==> config.mk <==
export PLATFORM = ihp-sg13g2
export DESIGN_NAME = note_player_flat
export DESIGN_NICKNAME = d
export VERILOG_FILES = /design/src/rtl/note_player_pkg.sv /design/src/rtl/note_if.sv /design/src/rtl/ms_timer.sv /design/src/rtl/note_player.sv /design/src/flat_wrapper.sv
export SDC_FILE = /design/constraint.sdc
export NUM_CORES = 1
export LEC_CHECK = 0
export BUFFER_PORTS_ARGS = -buffer_cell sg13g2_buf_2
export CAP_MARGIN = 10
export CORE_UTILIZATION = 54
export CTS_CLUSTER_SIZE = 5
export DETAILED_ROUTE_END_ITERATION = 8
export PLACE_DENSITY = 0.87
export SLEW_MARGIN = 10
export SYNTH_ARGS = -nofsm -noshare
export SYNTH_HDL_FRONTEND = slang
export SYNTH_SLANG_ARGS = --single-unit
export TNS_END_PERCENT = 5
==> constraint.sdc <==
create_clock -name clk -period 6.02 [get_ports clk]
set_clock_uncertainty 0.2 [all_clocks]
set_input_delay 0 -clock clk [delete_from_list [all_inputs] [get_ports clk]]
set_output_delay 0 -clock clk [all_outputs]
set_load 0.02 [all_outputs]
==> src/rtl/note_player_pkg.sv <==
// Shared types and default sizing for the note player and its tempo prescaler.
// Also used by the upstream sequencer so both sides agree on widths.
package note_player_pkg;

  typedef enum logic [1:0] {
    ST_IDLE = 2'd0,
    ST_TONE = 2'd1,
    ST_GAP  = 2'd2
  } state_e;

  localparam int HALF_W_DEFAULT = 16;
  localparam int DUR_W_DEFAULT  = 12;
  localparam int TPM_W_DEFAULT  = 16;
  localparam int GAP_MS_DEFAULT = 10;

endpackage

==> src/rtl/note_if.sv <==
// Note command handshake between the sequencer (master) and the note player (slave).
interface note_if import note_player_pkg::*; #(
  parameter int HALF_W = HALF_W_DEFAULT,
  parameter int DUR_W  = DUR_W_DEFAULT
);

  logic              note_valid;
  logic              note_ready;
  logic [HALF_W-1:0] note_half_period;
  logic [DUR_W-1:0]  note_dur_ms;

  modport master (
    output note_valid,
    output note_half_period,
    output note_dur_ms,
    input  note_ready
  );

  modport slave (
    input  note_valid,
    input  note_half_period,
    input  note_dur_ms,
    output note_ready
  );

endinterface

==> src/rtl/ms_timer.sv <==
// Millisecond prescaler: counts 0..tpm-1 while enabled and strobes on the wrap cycle.
module ms_timer import note_player_pkg::*; #(
  parameter int TPM_W = TPM_W_DEFAULT
) (
  input  logic             clk,
  input  logic             rst,
  input  logic             clear,
  input  logic             enable,
  input  logic [TPM_W-1:0] tpm,
  output logic             ms_strobe
);

  logic [TPM_W-1:0] count;
  logic             at_last;

  // The strobe is combinational so the consumer acts on the same edge the count wraps.
  assign at_last   = (count == tpm - TPM_W'(1));
  assign ms_strobe = enable && at_last;

  always_ff @(posedge clk or posedge rst) begin
    if (rst) begin
      count <= '0;
    end else if (clear) begin
      // NOTE: non-blocking assignment for all clocked state so every register samples pre-edge values.
      count <= '0;
    end else if (enable) begin
      if (at_last) count <= '0;
      else         count <= count + TPM_W'(1);
    end
  end

endmodule

==> src/rtl/note_player.sv <==
// Square-wave tone generator: plays one commanded note for a number of milliseconds,
// then holds a silent articulation gap before accepting the next note.
module note_player import note_player_pkg::*; #(
  parameter int HALF_W = HALF_W_DEFAULT,
  parameter int DUR_W  = DUR_W_DEFAULT,
  parameter int TPM_W  = TPM_W_DEFAULT,
  parameter int GAP_MS = GAP_MS_DEFAULT
) (
  input  logic             clk,
  input  logic             rst,
  input  logic [TPM_W-1:0] ticks_per_milli,
  note_if.slave            note,
  output logic             sound,
  output logic             playing,
  output logic             busy,
  output logic             note_done
);

  localparam logic [DUR_W-1:0] GAP_LAST = DUR_W'((GAP_MS > 0) ? GAP_MS - 1 : 0);

  state_e            state;
  logic [HALF_W-1:0] half_q;
  logic [HALF_W-1:0] phase;
  logic [DUR_W-1:0]  dur_q;
  logic [DUR_W-1:0]  ms_cnt;
  logic [TPM_W-1:0]  tpm_q;

  logic accept;
  logic ms_strobe;
  logic tone_last;
  logic gap_last;

  assign note.note_ready = (state == ST_IDLE);
  assign accept          = note.note_valid && note.note_ready;

  assign tone_last = ms_strobe && (ms_cnt == dur_q - DUR_W'(1));
  assign gap_last  = ms_strobe && (ms_cnt == GAP_LAST);

  ms_timer #(
    .TPM_W (TPM_W)
  ) u_ms_timer (
    .clk       (clk),
    .rst       (rst),
    .clear     (accept),
    .enable    (state != ST_IDLE),
    .tpm       (tpm_q),
    .ms_strobe (ms_strobe)
  );

  always_ff @(posedge clk or posedge rst) begin
    if (rst) begin
      state     <= ST_IDLE;
      half_q    <= '0;
      dur_q     <= '0;
      tpm_q     <= '0;
      phase     <= '0;
      ms_cnt    <= '0;
      sound     <= 1'b0;
      playing   <= 1'b0;
      busy      <= 1'b0;
      note_done <= 1'b0;
    end else begin
      note_done <= 1'b0;
      case (state)
        ST_IDLE: begin
          if (accept) begin
            half_q <= note.note_half_period;
            dur_q  <= note.note_dur_ms;
            // A zero tick rate would stall the prescaler forever; treat it as one tick per ms.
            tpm_q  <= (ticks_per_milli == '0) ? TPM_W'(1) : ticks_per_milli;
            phase  <= '0;
            ms_cnt <= '0;
            sound  <= 1'b0;
            if (note.note_dur_ms == '0) begin
              note_done <= 1'b1;
            end else begin
              state   <= ST_TONE;
              busy    <= 1'b1;
              playing <= (note.note_half_period != '0);
            end
          end
        end

        ST_TONE: begin
          if (tone_last) begin
            sound   <= 1'b0;
            playing <= 1'b0;
            phase   <= '0;
            ms_cnt  <= '0;
            if (GAP_MS == 0) begin
              state     <= ST_IDLE;
              busy      <= 1'b0;
              note_done <= 1'b1;
            end else begin
              state <= ST_GAP;
            end
          end else begin
            if (ms_strobe) ms_cnt <= ms_cnt + DUR_W'(1);
            // A zero half-period is a rest: timing runs but the pin stays low.
            if (half_q != '0) begin
              if (phase == half_q - HALF_W'(1)) begin
                sound <= ~sound;
                phase <= '0;
              end else begin
                phase <= phase + HALF_W'(1);
              end
            end
          end
        end

        ST_GAP: begin
          if (gap_last) begin
            state     <= ST_IDLE;
            busy      <= 1'b0;
            ms_cnt    <= '0;
            note_done <= 1'b1;
          end else if (ms_strobe) begin
            ms_cnt <= ms_cnt + DUR_W'(1);
          end
        end

        default: begin
          state   <= ST_IDLE;
          busy    <= 1'b0;
          playing <= 1'b0;
          sound   <= 1'b0;
        end
      endcase
    end
  end

endmodule

==> src/flat_wrapper.sv <==
// flat-port wrapper written by rule: the top's interface ports become plain ports
module note_player_flat import note_player_pkg::*;
#(
  parameter int HALF_W = HALF_W_DEFAULT,
  parameter int DUR_W  = DUR_W_DEFAULT,
  parameter int TPM_W  = TPM_W_DEFAULT,
  parameter int GAP_MS = GAP_MS_DEFAULT
)
  (clk, rst, ticks_per_milli, sound, playing, busy, note_done, note_note_valid, note_note_half_period, note_note_dur_ms, note_note_ready);
  note_if #(.HALF_W(HALF_W), .DUR_W(DUR_W)) note_i ();
  input  logic clk;
  input  logic rst;
  input  logic [TPM_W-1:0] ticks_per_milli;
  output logic sound;
  output logic playing;
  output logic busy;
  output logic note_done;
  input wire logic [$bits(note_i.note_valid)-1:0] note_note_valid;
  input wire logic [$bits(note_i.note_half_period)-1:0] note_note_half_period;
  input wire logic [$bits(note_i.note_dur_ms)-1:0] note_note_dur_ms;
  output wire logic [$bits(note_i.note_ready)-1:0] note_note_ready;
  assign note_i.note_valid = note_note_valid;
  assign note_i.note_half_period = note_note_half_period;
  assign note_i.note_dur_ms = note_note_dur_ms;
  assign note_note_ready = note_i.note_ready;
  note_player #(.HALF_W(HALF_W), .DUR_W(DUR_W), .TPM_W(TPM_W), .GAP_MS(GAP_MS)) u_core (.clk(clk), .rst(rst), .ticks_per_milli(ticks_per_milli), .note(note_i), .sound(sound), .playing(playing), .busy(busy), .note_done(note_done));
endmodule
# Word level (Yosys, flattened, before mapping)
# Cells that the tools add are included.
op_classes:
  n_bitwise: 3
  shift: 0
  n_addsub: 6
  n_mux: 36
  order_cmp: 0
  n_eq_ne: 12
  div: 0
  reduce_logical: 20
  mul: 0
ops:
  columns: ["op", "count"]
  rows:
  - ["2-to-1 mux 16 bit", 8]
  - ["2-to-1 mux 12 bit", 4]
  - ["case mux 12 bit (3 select lines)", 1]
  - ["adder 16 x 1 -> 16 bit (second input constant)", 2]
  - ["equality test 16 bit", 2]
  - ["case mux 16 bit (2 select lines)", 1]
  - ["nonzero test 16 bit", 2]
  - ["subtractor 16 x 1 -> 16 bit (second input constant)", 2]
  - ["logical NOT 16 bit", 1]
  - ["AND reduction 4 bit", 4]
  - ["2-to-1 mux 1 bit", 13]
  - ["adder 12 x 1 -> 12 bit (second input constant)", 1]
  - ["equality test 12 bit", 1]
  - ["equality test 12 x 4 -> 1 bit (second input constant)", 1]
  - ["logical NOT 12 bit", 1]
  - ["subtractor 12 x 1 -> 12 bit (second input constant)", 1]
  - ["case mux 1 bit (3 select lines)", 3]
  - ["2-to-1 mux 2 bit", 4]
  - ["inequality test 3 x 1 -> 1 bit (second input constant)", 2]
  - ["case mux 2 bit (3 select lines)", 1]
  - ["nonzero test 2 bit", 3]
  - ["logical AND 1 bit", 4]
  - ["inequality test 2 x 1 -> 1 bit (second input constant)", 2]
  - ["inequality test 2 bit (second input constant)", 2]
  - ["8 further kinds", 11]
totals:
  romBits: 0
  n_memories: 0
  ff_bits: 94
  latch_bits: 0
  output_inout_bits: 5
  in_bits: 47
  elab_cells: 88
  mem_bits_rw: 0

# Longest topological paths before layout
# Gate-level depths: netlist of the first run.
logic_depth:
  word_depth: 6
  ltp_mapped: 13
  ltp_nobuf: 9

# By module
# A second synthesis of the first run with hierarchy kept.
unflattened:
  cells_unflattened: 668
  hier_area_um2: 10916.7
modules_own_cells:
  columns: ["module", "n_inst", "seq_area_each_um2", "cells_per_inst", "area_per_inst_um2"]
  rows:
  - ["note_player", 1, 3821.1, 518, 8499.9]
  - ["ms_timer", 1, 783.8, 150, 2416.8]

# Worst setup path after synthesis of the first run
# Ideal clock, no wire load.
synth_path:
  path_kind: "register to register"
  from: "register u_core.tpm_q[1]"
  to: "register u_core.ms_cnt[9]"
  n_path_buf: 2
  required_time_ns: 5.693
  period_less_slack_ns: 2.012
  setup_ns: 0.127
  stages_incl_launch_ff: 12
  setup_slack_ns: 4.008
  arrival_ns: 1.684
  path_cell_list: "dfrbpq_1 > buf_8 > nor4_2 > nand4_1 > nor4_2 > nor3_1 > or4_1 > buf_4 > nor4_2 > nand3_1 > xor2_1 > o21ai_1"
synth_between:
  elab_chain_cells: 6
  word_cells_on_any_way: 9
  cone_classes: "1 x add/sub; 1 x eq/ne; 4 x mux; 3 x reduce/logical"
synth_rtl:
  columns: ["element", "line_no", "source"]
  rows:
  - ["start: declaration", "note_player.sv:26", "logic [TPM_W-1:0] tpm_q;"]
  - ["start signal: assignment", "note_player.sv:70", "tpm_q <= (ticks_per_milli == '0) ? TPM_W'(1) : ticks_per_milli;"]
  - ["subtractor 16 x 1 -> 16 bit (*)", "ms_timer.sv:17", "assign at_last = (count == tpm - TPM_W'(1));"]
  - ["equality test 16 bit (*)", "ms_timer.sv:17", null]
  - ["logical AND 1 bit (*)", "ms_timer.sv:18", "assign ms_strobe = enable && at_last;"]
  - ["2-to-1 mux 12 bit, or another cell as far along", null, null]
  - ["2-to-1 mux 12 bit, on equally long branches", "note_player.sv:112, note_player.sv:85", null]
  - ["case mux 12 bit (3 select lines) (*)", "note_player.sv:64", "case (state)"]
  - ["end signal: assignment", "note_player.sv:98", "if (ms_strobe) ms_cnt <= ms_cnt + DUR_W'(1);"]
  - ["end signal: assignment", "note_player.sv:118", "ms_cnt <= ms_cnt + DUR_W'(1);"]
  - ["end: declaration", "note_player.sv:25", "logic [DUR_W-1:0] ms_cnt;"]
# Mark *: on every way between the ends. The rest lies on a longest branch, timed or not.
# A chain may end at the register's enable or synchronous reset.

# Worst setup path after layout of the first run
layout_path:
  from: "register u_core.tpm_q[1]"
  to: "register u_core.u_ms_timer.count[11]"
layout_between:
  elab_chain_cells: 5
layout_rtl:
  columns: ["element", "line_no", "source"]
  rows:
  - ["subtractor 16 x 1 -> 16 bit", "ms_timer.sv:17", null]
  - ["equality test 16 bit", "ms_timer.sv:17", null]
  - ["2-to-1 mux 16 bit", "ms_timer.sv:27", "if (at_last) count <= '0;"]
  - ["2-to-1 mux 16 bit", "ms_timer.sv:26", "end else if (enable) begin"]
  - ["2-to-1 mux 16 bit", "ms_timer.sv:23", "end else if (clear) begin"]
  - ["end signal: assignment", "ms_timer.sv:28", "else count <= count + TPM_W'(1);"]
  - ["end: declaration", "ms_timer.sv:13", "logic [TPM_W-1:0] count;"]
# No other way between the ends. The select of a mux whose other input is x is not followed.

==> flow_summary.yaml, run 1 <==
global_routing:
  grt_max_degree: 17
  grt_pass1_wl_um: 35180
  antenna_found_initial: 0
  grt_pass1_vias: 5170
  grt_util_all_layers_pct: 9.953
  overflow: 0
setup_path:
  critical_path_depth: 9
  crit_path_max_fanout: 8
  crit_chain: "or4_1 -> nor4_1 -> nand3_1 -> o21ai_1 -> nand3_1 -> or2_1 -> o21ai_1 -> buf_1 -> nor2_1"
  arrival_ps: 2640
  r2r_start: "u_core.tpm_q[1]$_DFFE_PP0P_"
  ff2ff_setup_slack_ps: 3360
  cp_data_required_time_ps: 5990
  critPathMaxStageDelay_ps: 420
  cpMaxStageDelayCell: "nand3_1"
  worst-path-buf-inv: 1
  end_kind: "register"
  worst-setup-path-type: "reg2reg"
  path_delay_family: "simple AND/OR/NAND/NOR gates"
  r2r-end: "u_core.u_ms_timer.count[11]$_DFFE_PP0P_"
  cp-start-kind: "register"
  reg2reg_depth: 9
clock_network:
  clk_latency_ps: 300
  cts_buffer_depth: 2
  post-cts-setup-buffers: 0
  path_clk_slew_ps: 30
  root_buffer: "buf_8"
  cts_sinks: 94
  cts_buffers: 17
  cts_tree: "built"
  htree_levels: 4
synthesis:
  ys_types: 31
  avgSynthCellArea_um2: 16.43
  ys_seq_area_share_pct: 43.06
  syn-num-nets: 698
  synth_warnings: 1
  yosys_register_bits: 94
  synthesis.area_um2: 10690
  synthCells: 651
final_layout:
  final_cell_area_um2: 12510
  insertedDiodeCount: 0
  final_cells: 755
  fin_nets: 802
  drive_gt1_share_pct: 10.60
  area_growth_pct: 16.98
  post-route-util_pct: 65.59
worst_hold_path:
  hold_end: "u_core.tpm_q[4]$_DFFE_PP0P_"
  hold_path.class: "in2reg"
  hold_depth: 3
  holdCritStartpoint: "ticks_per_milli[4]"
floorplan:
  fp-row-count: 36
  core-area_um2: 19070
  fp.dieH_um: 175.7
  nWellTaps: 0
  dieArea_um2: 30880
  start_util_pct: 56.07
  die_w_um: 175.7
  io_pins: 52
drt:
  wl_metal2_um: 11780
  wl_per_cell_um: 29.49
  post-route-drc-count: 0
  top_layer_used: "Metal5"
  metal4_length_um: 2112
  final_antenna_net_count: 0
  dr_total_vias: 5406
  routed_wl_um: 22270
  first_pass_iters: 5
  drt-initial-drc-count: 496
  dr_wl_metal3_um: 8355
  vias_per_cell: 7.160
placed_design:
  dp_cells: 689
  portBuffers: 51
  hpwl_um: 15110
  placed_area_um2: 10980
  pre_cts_ws_ps: 3445
  gp_congestion: 0.5487
outcome:
  violations: "max-fanout violations"
  status: "finished with violations"
sta:
  finalSetupViolCount: 0
  rsz0062_at_grt: "no"
  hold_viol: 0
  relSlewSlack_pct: 81.66
  hold-worst-slack_ps: 70.14
  maxSlewViolCount: 0
  finalCritPeriodShare_pct: 44.27
  drv_fanout: 1
  max_freq_mhz: 375.3
  tightest_slew_ps: 459.8
  setup_ws_ps: 3355
  fin_tns_setup_ps: 0
  period_minus_slack_ps: 2665
flow_run:
  max_cap_viol_count: 0
power_and_ir_drop:
  leakage_nw: 506.2
  ir_drop_uv: 1145
  power_density_nw_per_um2: 116.5
  power_mw: 1.457
==> synth_stat cells (all sizes together) <==
library cell	instances	area share [%]
nand2b	12	1.0
xnor2	29	3.9
nor4	33	4.3
a22oi	3	0.30
and2	11	0.93
a21oi	30	2.5
nand3b	11	1.3
nand4	15	1.5
o21ai	39	3.3
xor2	28	3.8
and3	10	1.2
and4	7	0.95
dfrbpq	94	43
or4	10	1.4
nor2b	12	1.0
nor2	55	3.7
a221oi	4	0.54
buf	44	3.7
a21o	10	1.2
or2	9	0.76
nor3	28	2.6
inv	27	1.4
mux2	58	9.8
nand3	28	2.4
nand2	37	2.5
or3	7	0.83
==> area by class of cell <==
type                    instances  area, µm²
fillers                       888       6563
multi-input cells             486       5543
inverters                      27      147.0
repair buffers                129       1455
flip-flops and latches         94       4605
clock buffers                  17      749.3
clock inverters                 2      10.89
==> state kept, by name, indices dropped and copies added (netlist names) <==
signal,cells
u_core.u_ms_timer.count,16
u_core.ms_cnt,12
u_core.state,2
u_core.phase,16
u_core.sound,1
u_core.note_done,1
u_core.playing,1
u_core.busy,1
u_core.half_q,16
u_core.dur_q,12
u_core.tpm_q,16
==> logic make-up after synthesis <==
family          Yosys count  synth area share [%]
compound gates           86                 7.888
buf+inv                  71                 5.107
flops                    94                 43.06
mux                      58                 9.841
xor+xnor                 57                 7.737
simple gates            285                 26.37
==> where the power goes <==
group	switching, mW	internal [mW]	total (mW)
Clock	0.192	0.399	0.591
Sequential	0	0.822	0.822
Combinational	0.0188	0.0255	0.0443
Total	0.211	1.25	1.46
==> timing repair <==
action | CTS | global route
hold buffers | 47 | 0
hold endpoints to repair | 62 | 0
gates resized for setup | 0 | 0
==> worst max path at each step <==
stage / startpoint / endpoint / slack, ps
floorplan: rst / u_core.busy$_DFFE_PP0P_ / 3990
global placement: u_core.tpm_q[1]$_DFFE_PP0P_ / u_core.u_ms_timer.count[15]$_DFFE_PP0P_ / 3590
detailed placement: u_core.tpm_q[1]$_DFFE_PP0P_ / u_core.ms_cnt[5]$_DFFE_PP0P_ / 3450
CTS: u_core.tpm_q[1]$_DFFE_PP0P_ / u_core.u_ms_timer.count[11]$_DFFE_PP0P_ / 3420
global route: u_core.tpm_q[1]$_DFFE_PP0P_ / u_core.u_ms_timer.count[11]$_DFFE_PP0P_ / 3180
finish: u_core.tpm_q[1]$_DFFE_PP0P_ / u_core.u_ms_timer.count[11]$_DFFE_PP0P_ / 3360
==> placed cells by master, fill, tap and decap left out <==
master | synthesis | layout
xor2_1 | 28 | 28
a21o_1 | 10 | 10
nand4_1 | 15 | 15
o21ai_1 | 39 | 39
nor2_1 | 55 | 55
nor3_1 | 25 | 25
nand2_1 | 37 | 37
nand3b_1 | 11 | 11
nor3_2 | 3 | 3
or2_1 | 9 | 9
or4_1 | 10 | 10
xnor2_1 | 29 | 29
mux2_1 | 58 | 58
dfrbpq_1 | 94 | 94
buf_1 | 31 | 31
and4_1 | 7 | 7
nor2b_1 | 12 | 12
buf_16 | 0 | 16
inv_1 | 27 | 29
a22oi_1 | 3 | 3
nor4_1 | 24 | 24
nand3_1 | 28 | 28
buf_8 | 2 | 1
nor4_2 | 9 | 9
and3_1 | 10 | 10
and2_1 | 11 | 11
nand2b_1 | 12 | 12
buf_2 | 6 | 51
or3_1 | 7 | 7
dlygate4sd3_1 | 0 | 47
a221oi_1 | 4 | 4
a21oi_1 | 30 | 30
==> worst reg2reg max path, stage delays in order, from the launching register on <==
cell	delay (ps)
dfrbpq_1	230
or4_1	260
nor4_1	190
nand3_1	150
o21ai_1	80
nand3_1	420
or2_1	290
o21ai_1	370
buf_1	260
nor2_1	80
==> layer usage <==
| layer | vias to the layer above | track usage (%) |
|---|---|---|
| Metal1 | 2566 | - |
| Metal2 | 2529 | 28.16 |
| Metal3 | 303 | 12.89 |
| Metal4 | 8 | 0.6597 |
| Metal5 | - | 0 |
(Power assumes the default switching activity.)
==> run 2, diff against run 1 <==
Settings changed: ABC_AREA from default to 1.
Clock period 6.02 ns to 2.6 ns, I/O delays scaled along.
==> run 2 against run 1 <==
  * The flow finishes with violations (max-fanout violations, negative setup slack)
  * Non-clock buffer count is 53 higher
  * Die area decreased by 6.9%
  * Hold slack got worse by 59 ps
  * Synthesized area fell by 8.6%
  * Global-route usage shrank 0.35 points
  * Final cell count grew 12%
  * Worst setup slack got worse by 3500 ps
  * Critical path type unchanged
  * Critical endpoint is now u_core.ms_cnt[11]$_DFFE_PP0P_
  * Largest cell class unchanged
==> flow_summary.yaml, run 2 <==
synthesis:
  synthCells: 659
  post-synth-top-count-cell: "nand2_1"
  yosysTopAreaCell: "dfrbpq_1"
  synth_ff_type: "dfrbpq_1"
  synth_warnings: 1
  syn-num-nets: 706
  yosys_register_bits: 94
  ys_types: 34
  post-synth-top-area-fraction_pct: 47.11
  synthTopCellsByCount: "121 x nand2_1, 94 x dfrbpq_1, 79 x inv_1"
  avgSynthCellArea_um2: 14.83
  synthTopCellsByArea: "dfrbpq_1 47%, nand2_1 9.0%, xnor2_1 8.8%, nor2_1 5.3%, inv_1 4.4%"
  synthesis.area_um2: 9776
  ys_seq_area_share_pct: 47.11
setup_path:
  worst-setup-path-type: "reg2reg"
  critPathMaxStageDelay_ps: 190
  arrival_ps: 2810
  crit_path_max_fanout: 4
  worst-path-buf-inv: 3
  end_kind: "register"
  path_delay_family: "simple AND/OR/NAND/NOR gates"
  crit_chain: "nor2_2 -> nand4_1 -> buf_2 -> nor3_2 -> nand4_1 -> nor3_2 -> buf_2 -> nand3_1 -> nand2_1 -> nand2_1 -> nand2_2 -> nand3_1 -> nor2_2 -> nand4_1 -> nor3_2 -> nand4_1 -> buf_2 -> nor3_2 -> nand3_1 -> nand2_1 -> nor2b_2"
  cp-start-kind: "register"
  cpMaxStageDelayCell: "dfrbpq_2"
  cp_data_required_time_ps: 2630
global_routing:
  overflow: 0
  grt_pass1_vias: 4926
  grt_pass1_wl_um: 31540
  antenna_found_initial: 0
  grt_util_all_layers_pct: 9.605
  grt_max_degree: 17
power_and_ir_drop:
  leakage_nw: 443.7
  power_density_nw_per_um2: 326.0
  ir_drop_uv: 5250
drt:
  routed_wl_um: 20160
  dr_total_vias: 5208
  wl_per_cell_um: 23.86
  first_pass_iters: 4
  final_antenna_net_count: 0
  vias_per_cell: 6.163
  drt-initial-drc-count: 397
  post-route-drc-count: 0
final_layout:
  insertedDiodeCount: 0
  final_cell_area_um2: 12130
  area_growth_pct: 24.11
  fin_nets: 892
  final_common_cell: "nand2_1"
  drive_gt1_share_pct: 13.49
  final_cell_mix: "115 x nand2_1, 93 x dfrbpq_1, 81 x inv_1"
  post-route-util_pct: 68.48
floorplan:
  fp-row-count: 35
  core-area_um2: 17720
  dieArea_um2: 28750
  start_util_pct: 55.18
  fp.dieH_um: 169.6
  nWellTaps: 0
  io_pins: 52
  die_w_um: 169.6
clock_network:
  htree_levels: 4
  path_clk_slew_ps: 40
  cts_buffer_depth: 2
  root_buffer: "buf_4"
  cts_sinks: 94
  cts_buffers: 17
  clk_latency_ps: 350
  cts_tree: "built"
sta:
  relSlewSlack_pct: 85.58
  setup_ws_ps: -180.9
  period_minus_slack_ps: 2781
  max_freq_mhz: 359.6
  finalSetupViolCount: 21
  maxSlewViolCount: 0
  rsz0062_at_grt: "yes"
  finalCritPeriodShare_pct: 107.0
  tightest_slew_ps: 361.5
  drv_fanout: 1
  hold_viol: 0
placed_design:
  hpwl_um: 14030
  gp_congestion: 0.5629
  portBuffers: 51
  placed_area_um2: 10550
  pre_cts_ws_ps: -43.39
outcome:
  violations: "max-fanout violations, negative setup slack"
  status: "finished with violations"
worst_hold_path:
  hold_path.class: "in2reg"
flow_run:
  max_cap_viol_count: 0
[run 2: cell types whose count changed after synthesis, sizes merged, moves of 10 or more]
| cell | previous run | this run |
|---|---|---|
| mux2 | 58 | 21 |
| xor2 | 28 | 5 |
| inv | 27 | 83 |
| nand2 | 37 | 124 |
| nor4 | 33 | 13 |
| xnor2 | 29 | 59 |
| a21oi | 30 | 17 |
| nor3 | 28 | 50 |
| buf | 44 | 15 |
| or4 | 10 | 0 |
| nor2 | 55 | 75 |
[run 2: what timing repair did]
action | CTS | global route
pin swaps | 2 | 2
hold endpoints to repair | 77 | 0
cloned | 0 | 0
hold buffers | 63 | 0
gates resized for setup | 2 | 21
setup buffers | 3 | 5
setup endpoints to repair | 25 | 37
[run 2: routing by layer]
metal   wire, µm  track usage [%]  part of all wire, %
Metal5         8                0                0.040
Metal4      1745           0.5236                  8.7
Metal3      7449            12.46                   37
Metal2     10960            27.23                   54
[run 2: worst paths after layout]
kind / from / to / slack (ps) / cells after the start
max: u_core.tpm_q[1]$_DFFE_PP0P_ / u_core.ms_cnt[11]$_DFFE_PP0P_ / -180 / 21
min: ticks_per_milli[13] / u_core.tpm_q[13]$_DFFE_PP0P_ / 10 / 4
max reg2reg: u_core.tpm_q[1]$_DFFE_PP0P_ / u_core.ms_cnt[11]$_DFFE_PP0P_ / -180 / 21
min reg2reg: u_core.phase[10]$_DFFE_PP0P_ / u_core.phase[10]$_DFFE_PP0P_ / 100 / 2
max in group asynchronous: rst / u_core.ms_cnt[5]$_DFFE_PP0P_ / 1330 / 6
min in group asynchronous: rst / u_core.phase[11]$_DFFE_PP0P_ / 290 / 4
[run 2: kinds of logic after synthesis]
group / share of synthesized area [%]
compound gates: 5.807
xor+xnor: 9.503
buf+inv: 6.181
flops: 47.11
mux: 3.898
simple gates: 27.51
[run 2: power by group]
group	internal, mW	switching [mW]	total (mW)
Clock	0.467	0.368	0.835
Combinational	0.375	0.345	0.721
Sequential	2.27	0.133	2.40
[run 2: worst register-to-register path, stage delays in order (launching register included)]
cell      delay [ps]
dfrbpq_2         190
nor2_2            70
nand4_1          120
buf_2            120
nor3_2           110
nand4_1          180
nor3_2           170
buf_2            120
nand3_1          130
nand2_1          100
nand2_1           70
nand2_2           40
nand3_1          100
nor2_2            90
nand4_1          170
nor3_2           120
nand4_1          110
buf_2            120
nor3_2           130
nand3_1          120
nand2_1           70
nor2b_2           30
[run 2: per-stage QoR]
step / instances / hold slack [ps] / TNS (ps) / total power [mW]
floorplan: 659 / -100.6 / 0 / 2.859
global placement: 755 / -27.69 / 0 / 2.997
detailed placement: 755 / -22.58 / -503.9 / 3.035
CTS: 840 / 1.457 / -111.2 / 3.934
global route: 845 / 0.5551 / -8771 / 4.116
finish: 845 / 11.29 / -1293 / 3.955
[run 2: area by class of cell]
cell class / instances / area (µm²)
Multi-Input combinational cell: 467 / 4639
Clock inverter: 2 / 10.89
Inverter: 83 / 459.0
Clock buffer: 17 / 391.9
Sequential cell: 94 / 4607
Fill cell: 780 / 5585
Timing Repair Buffer: 182 / 2025
==> run 3, diff against run 2 <==
Settings changed: ABC_AREA 1 to default.
==> run 3 against run 2 <==
  * Sequential cell count is the same
  * The flow finishes with violations (max-fanout violations)
  * Die area grew 7.4%
  * Cell area grew 4.1%
  * Power shrank 15%
  * Largest power group unchanged
==> flow_summary.yaml, run 3 (synthesis gave the netlist of run 1 again) <==
final_layout:
  n_fill_cell: 829
  final_cell_mix: "94 x dfrbpq_1, 58 x mux2_1, 54 x nor2_1, 54 x buf_2, 50 x dlygate4sd3_1"
  fin_nets: 809
  final_common_cell: "dfrbpq_1"
  insertedDiodeCount: 0
  drive_gt1_share_pct: 11.68
  area.sequential_um2: 4605
  final_cells: 762
  post-route-util_pct: 66.19
  multiInputGateArea_um2: 5556
  final_cell_area_um2: 12620
  area_growth_pct: 18.05
floorplan:
  dieArea_um2: 30880
  fp.dieH_um: 175.7
  start_util_pct: 56.07
  io_pins: 52
  die_w_um: 175.7
  fp-row-count: 36
  nWellTaps: 0
  core-area_um2: 19070
worst_hold_path:
  hold_end: "u_core.tpm_q[11]$_DFFE_PP0P_"
  holdCritStartpoint: "ticks_per_milli[11]"
  hold_depth: 3
  hold_path.class: "in2reg"
drt:
  wl_per_cell_um: 29.45
  vias_per_cell: 7.134
  routed_wl_um: 22440
  final_antenna_net_count: 0
  dr_total_vias: 5436
  drt-initial-drc-count: 380
  post-route-drc-count: 0
  first_pass_iters: 4
setup_path:
  r2r_start: "u_core.tpm_q[3]$_DFFE_PP0P_"
  cp_data_required_time_ps: 2580
  reg2reg_depth: 9
  end_kind: "register"
  ff2ff_setup_slack_ps: 130
  cp-start-kind: "register"
  r2r-end: "u_core.u_ms_timer.count[12]$_DFFE_PP0P_"
  arrival_ps: 2450
  crit_path_max_fanout: 8
  worst-setup-path-type: "reg2reg"
outcome:
  status: "finished with violations"
  violations: "max-fanout violations"
clock_network:
  root_buffer: "buf_8"
  cts_buffers: 17
  post-cts-setup-buffers: 0
  cts_buffer_depth: 2
  htree_levels: 4
  cts_tree: "built"
  cts_sinks: 94
  clk_latency_ps: 300
  path_clk_slew_ps: 30
power_and_ir_drop:
  power_density_nw_per_um2: 266.6
  leakage_nw: 510.6
  ir_drop_uv: 2535
  power_mw: 3.366
placed_design:
  portBuffers: 51
  dp_cells: 693
  placed_area_um2: 11030
  hpwl_um: 15320
  pre_cts_ws_ps: 190.0
  gp_congestion: 0.5470
sta:
  fin_tns_setup_ps: 0
  maxSlewViolCount: 0
  tightest_slew_ps: 443.1
  finalCritPeriodShare_pct: 95.09
  setup_ws_ps: 127.7
  max_freq_mhz: 404.5
  hold-worst-slack_ps: 70.77
  hold_viol: 0
  finalSetupViolCount: 0
  drv_fanout: 1
  rsz0062_at_grt: "yes"
  period_minus_slack_ps: 2472
  relSlewSlack_pct: 82.33
global_routing:
  overflow: 0
  grt_util_all_layers_pct: 10.02
  grt_pass1_vias: 5243
  grt_pass1_wl_um: 35670
  grt_max_degree: 17
  antenna_found_initial: 0
flow_run:
  max_cap_viol_count: 0
run 3: power by group:
part           switching, mW  internal [mW]
registers                  0           1.90
logic                 0.0423         0.0590
clock network          0.438          0.923
total                  0.481           2.89
run 3: worst max path at each step:
stage                                            from  slack (ps)                                 endpoint  depth (start not counted)
after CTS                 u_core.state[0]$_DFFE_PP0P_          20              u_core.tpm_q[0]$_DFFE_PP0P_                         10
after floorplan                                   rst         570                  u_core.busy$_DFFE_PP0P_                          1
final                     u_core.tpm_q[3]$_DFFE_PP0P_         130  u_core.u_ms_timer.count[12]$_DFFE_PP0P_                          9
after global placement    u_core.dur_q[0]$_DFFE_PP0P_         310             u_core.phase[13]$_DFFE_PP0P_                         10
after global routing      u_core.tpm_q[0]$_DFFE_PP0P_        -0.6   u_core.u_ms_timer.count[8]$_DFFE_PP0P_                          9
after detailed placement  u_core.tpm_q[1]$_DFFE_PP0P_         190             u_core.ms_cnt[5]$_DFFE_PP0P_                         10
run 3: timing repair:
action | CTS | global route
endpoints found under the hold margin | 57 | 0
hold buffers | 50 | 0
gates resized for setup | 0 | 5
endpoints found under the setup margin | 0 | 22
run 3: metal layers:
layer / vias to the layer above / routed length (µm) / share of wire (%) / GRT usage [%]
Metal5: - / 0 / 0 / 0
Metal4: 0 / 1670 / 7.4 / 0.6744
Metal3: 270 / 8352 / 37 / 12.77
Metal2: 2581 / 12420 / 55 / 28.62
Metal1: 2585 / - / - / -
run 3: cell type report:
| cell class | count | area share, % |
|---|---|---|
| clock inverters | 2 | 0.08623 |
| multi-input cells | 486 | 44.01 |
| clock buffers | 17 | 5.936 |
| inverters | 27 | 1.179 |
| flip-flops and latches | 94 | 36.48 |
| repair buffers | 136 | 12.32 |
run 3: critical path, stage by stage, from the launching register on:
cell and delay [ps]:
dfrbpq_1 220, nor4_2 240, nand4_1 270, nor4_2 180, nor3_1 80, or4_2 310, or2_1 210, o21ai_1 390
buf_8 190, nor2_1 50
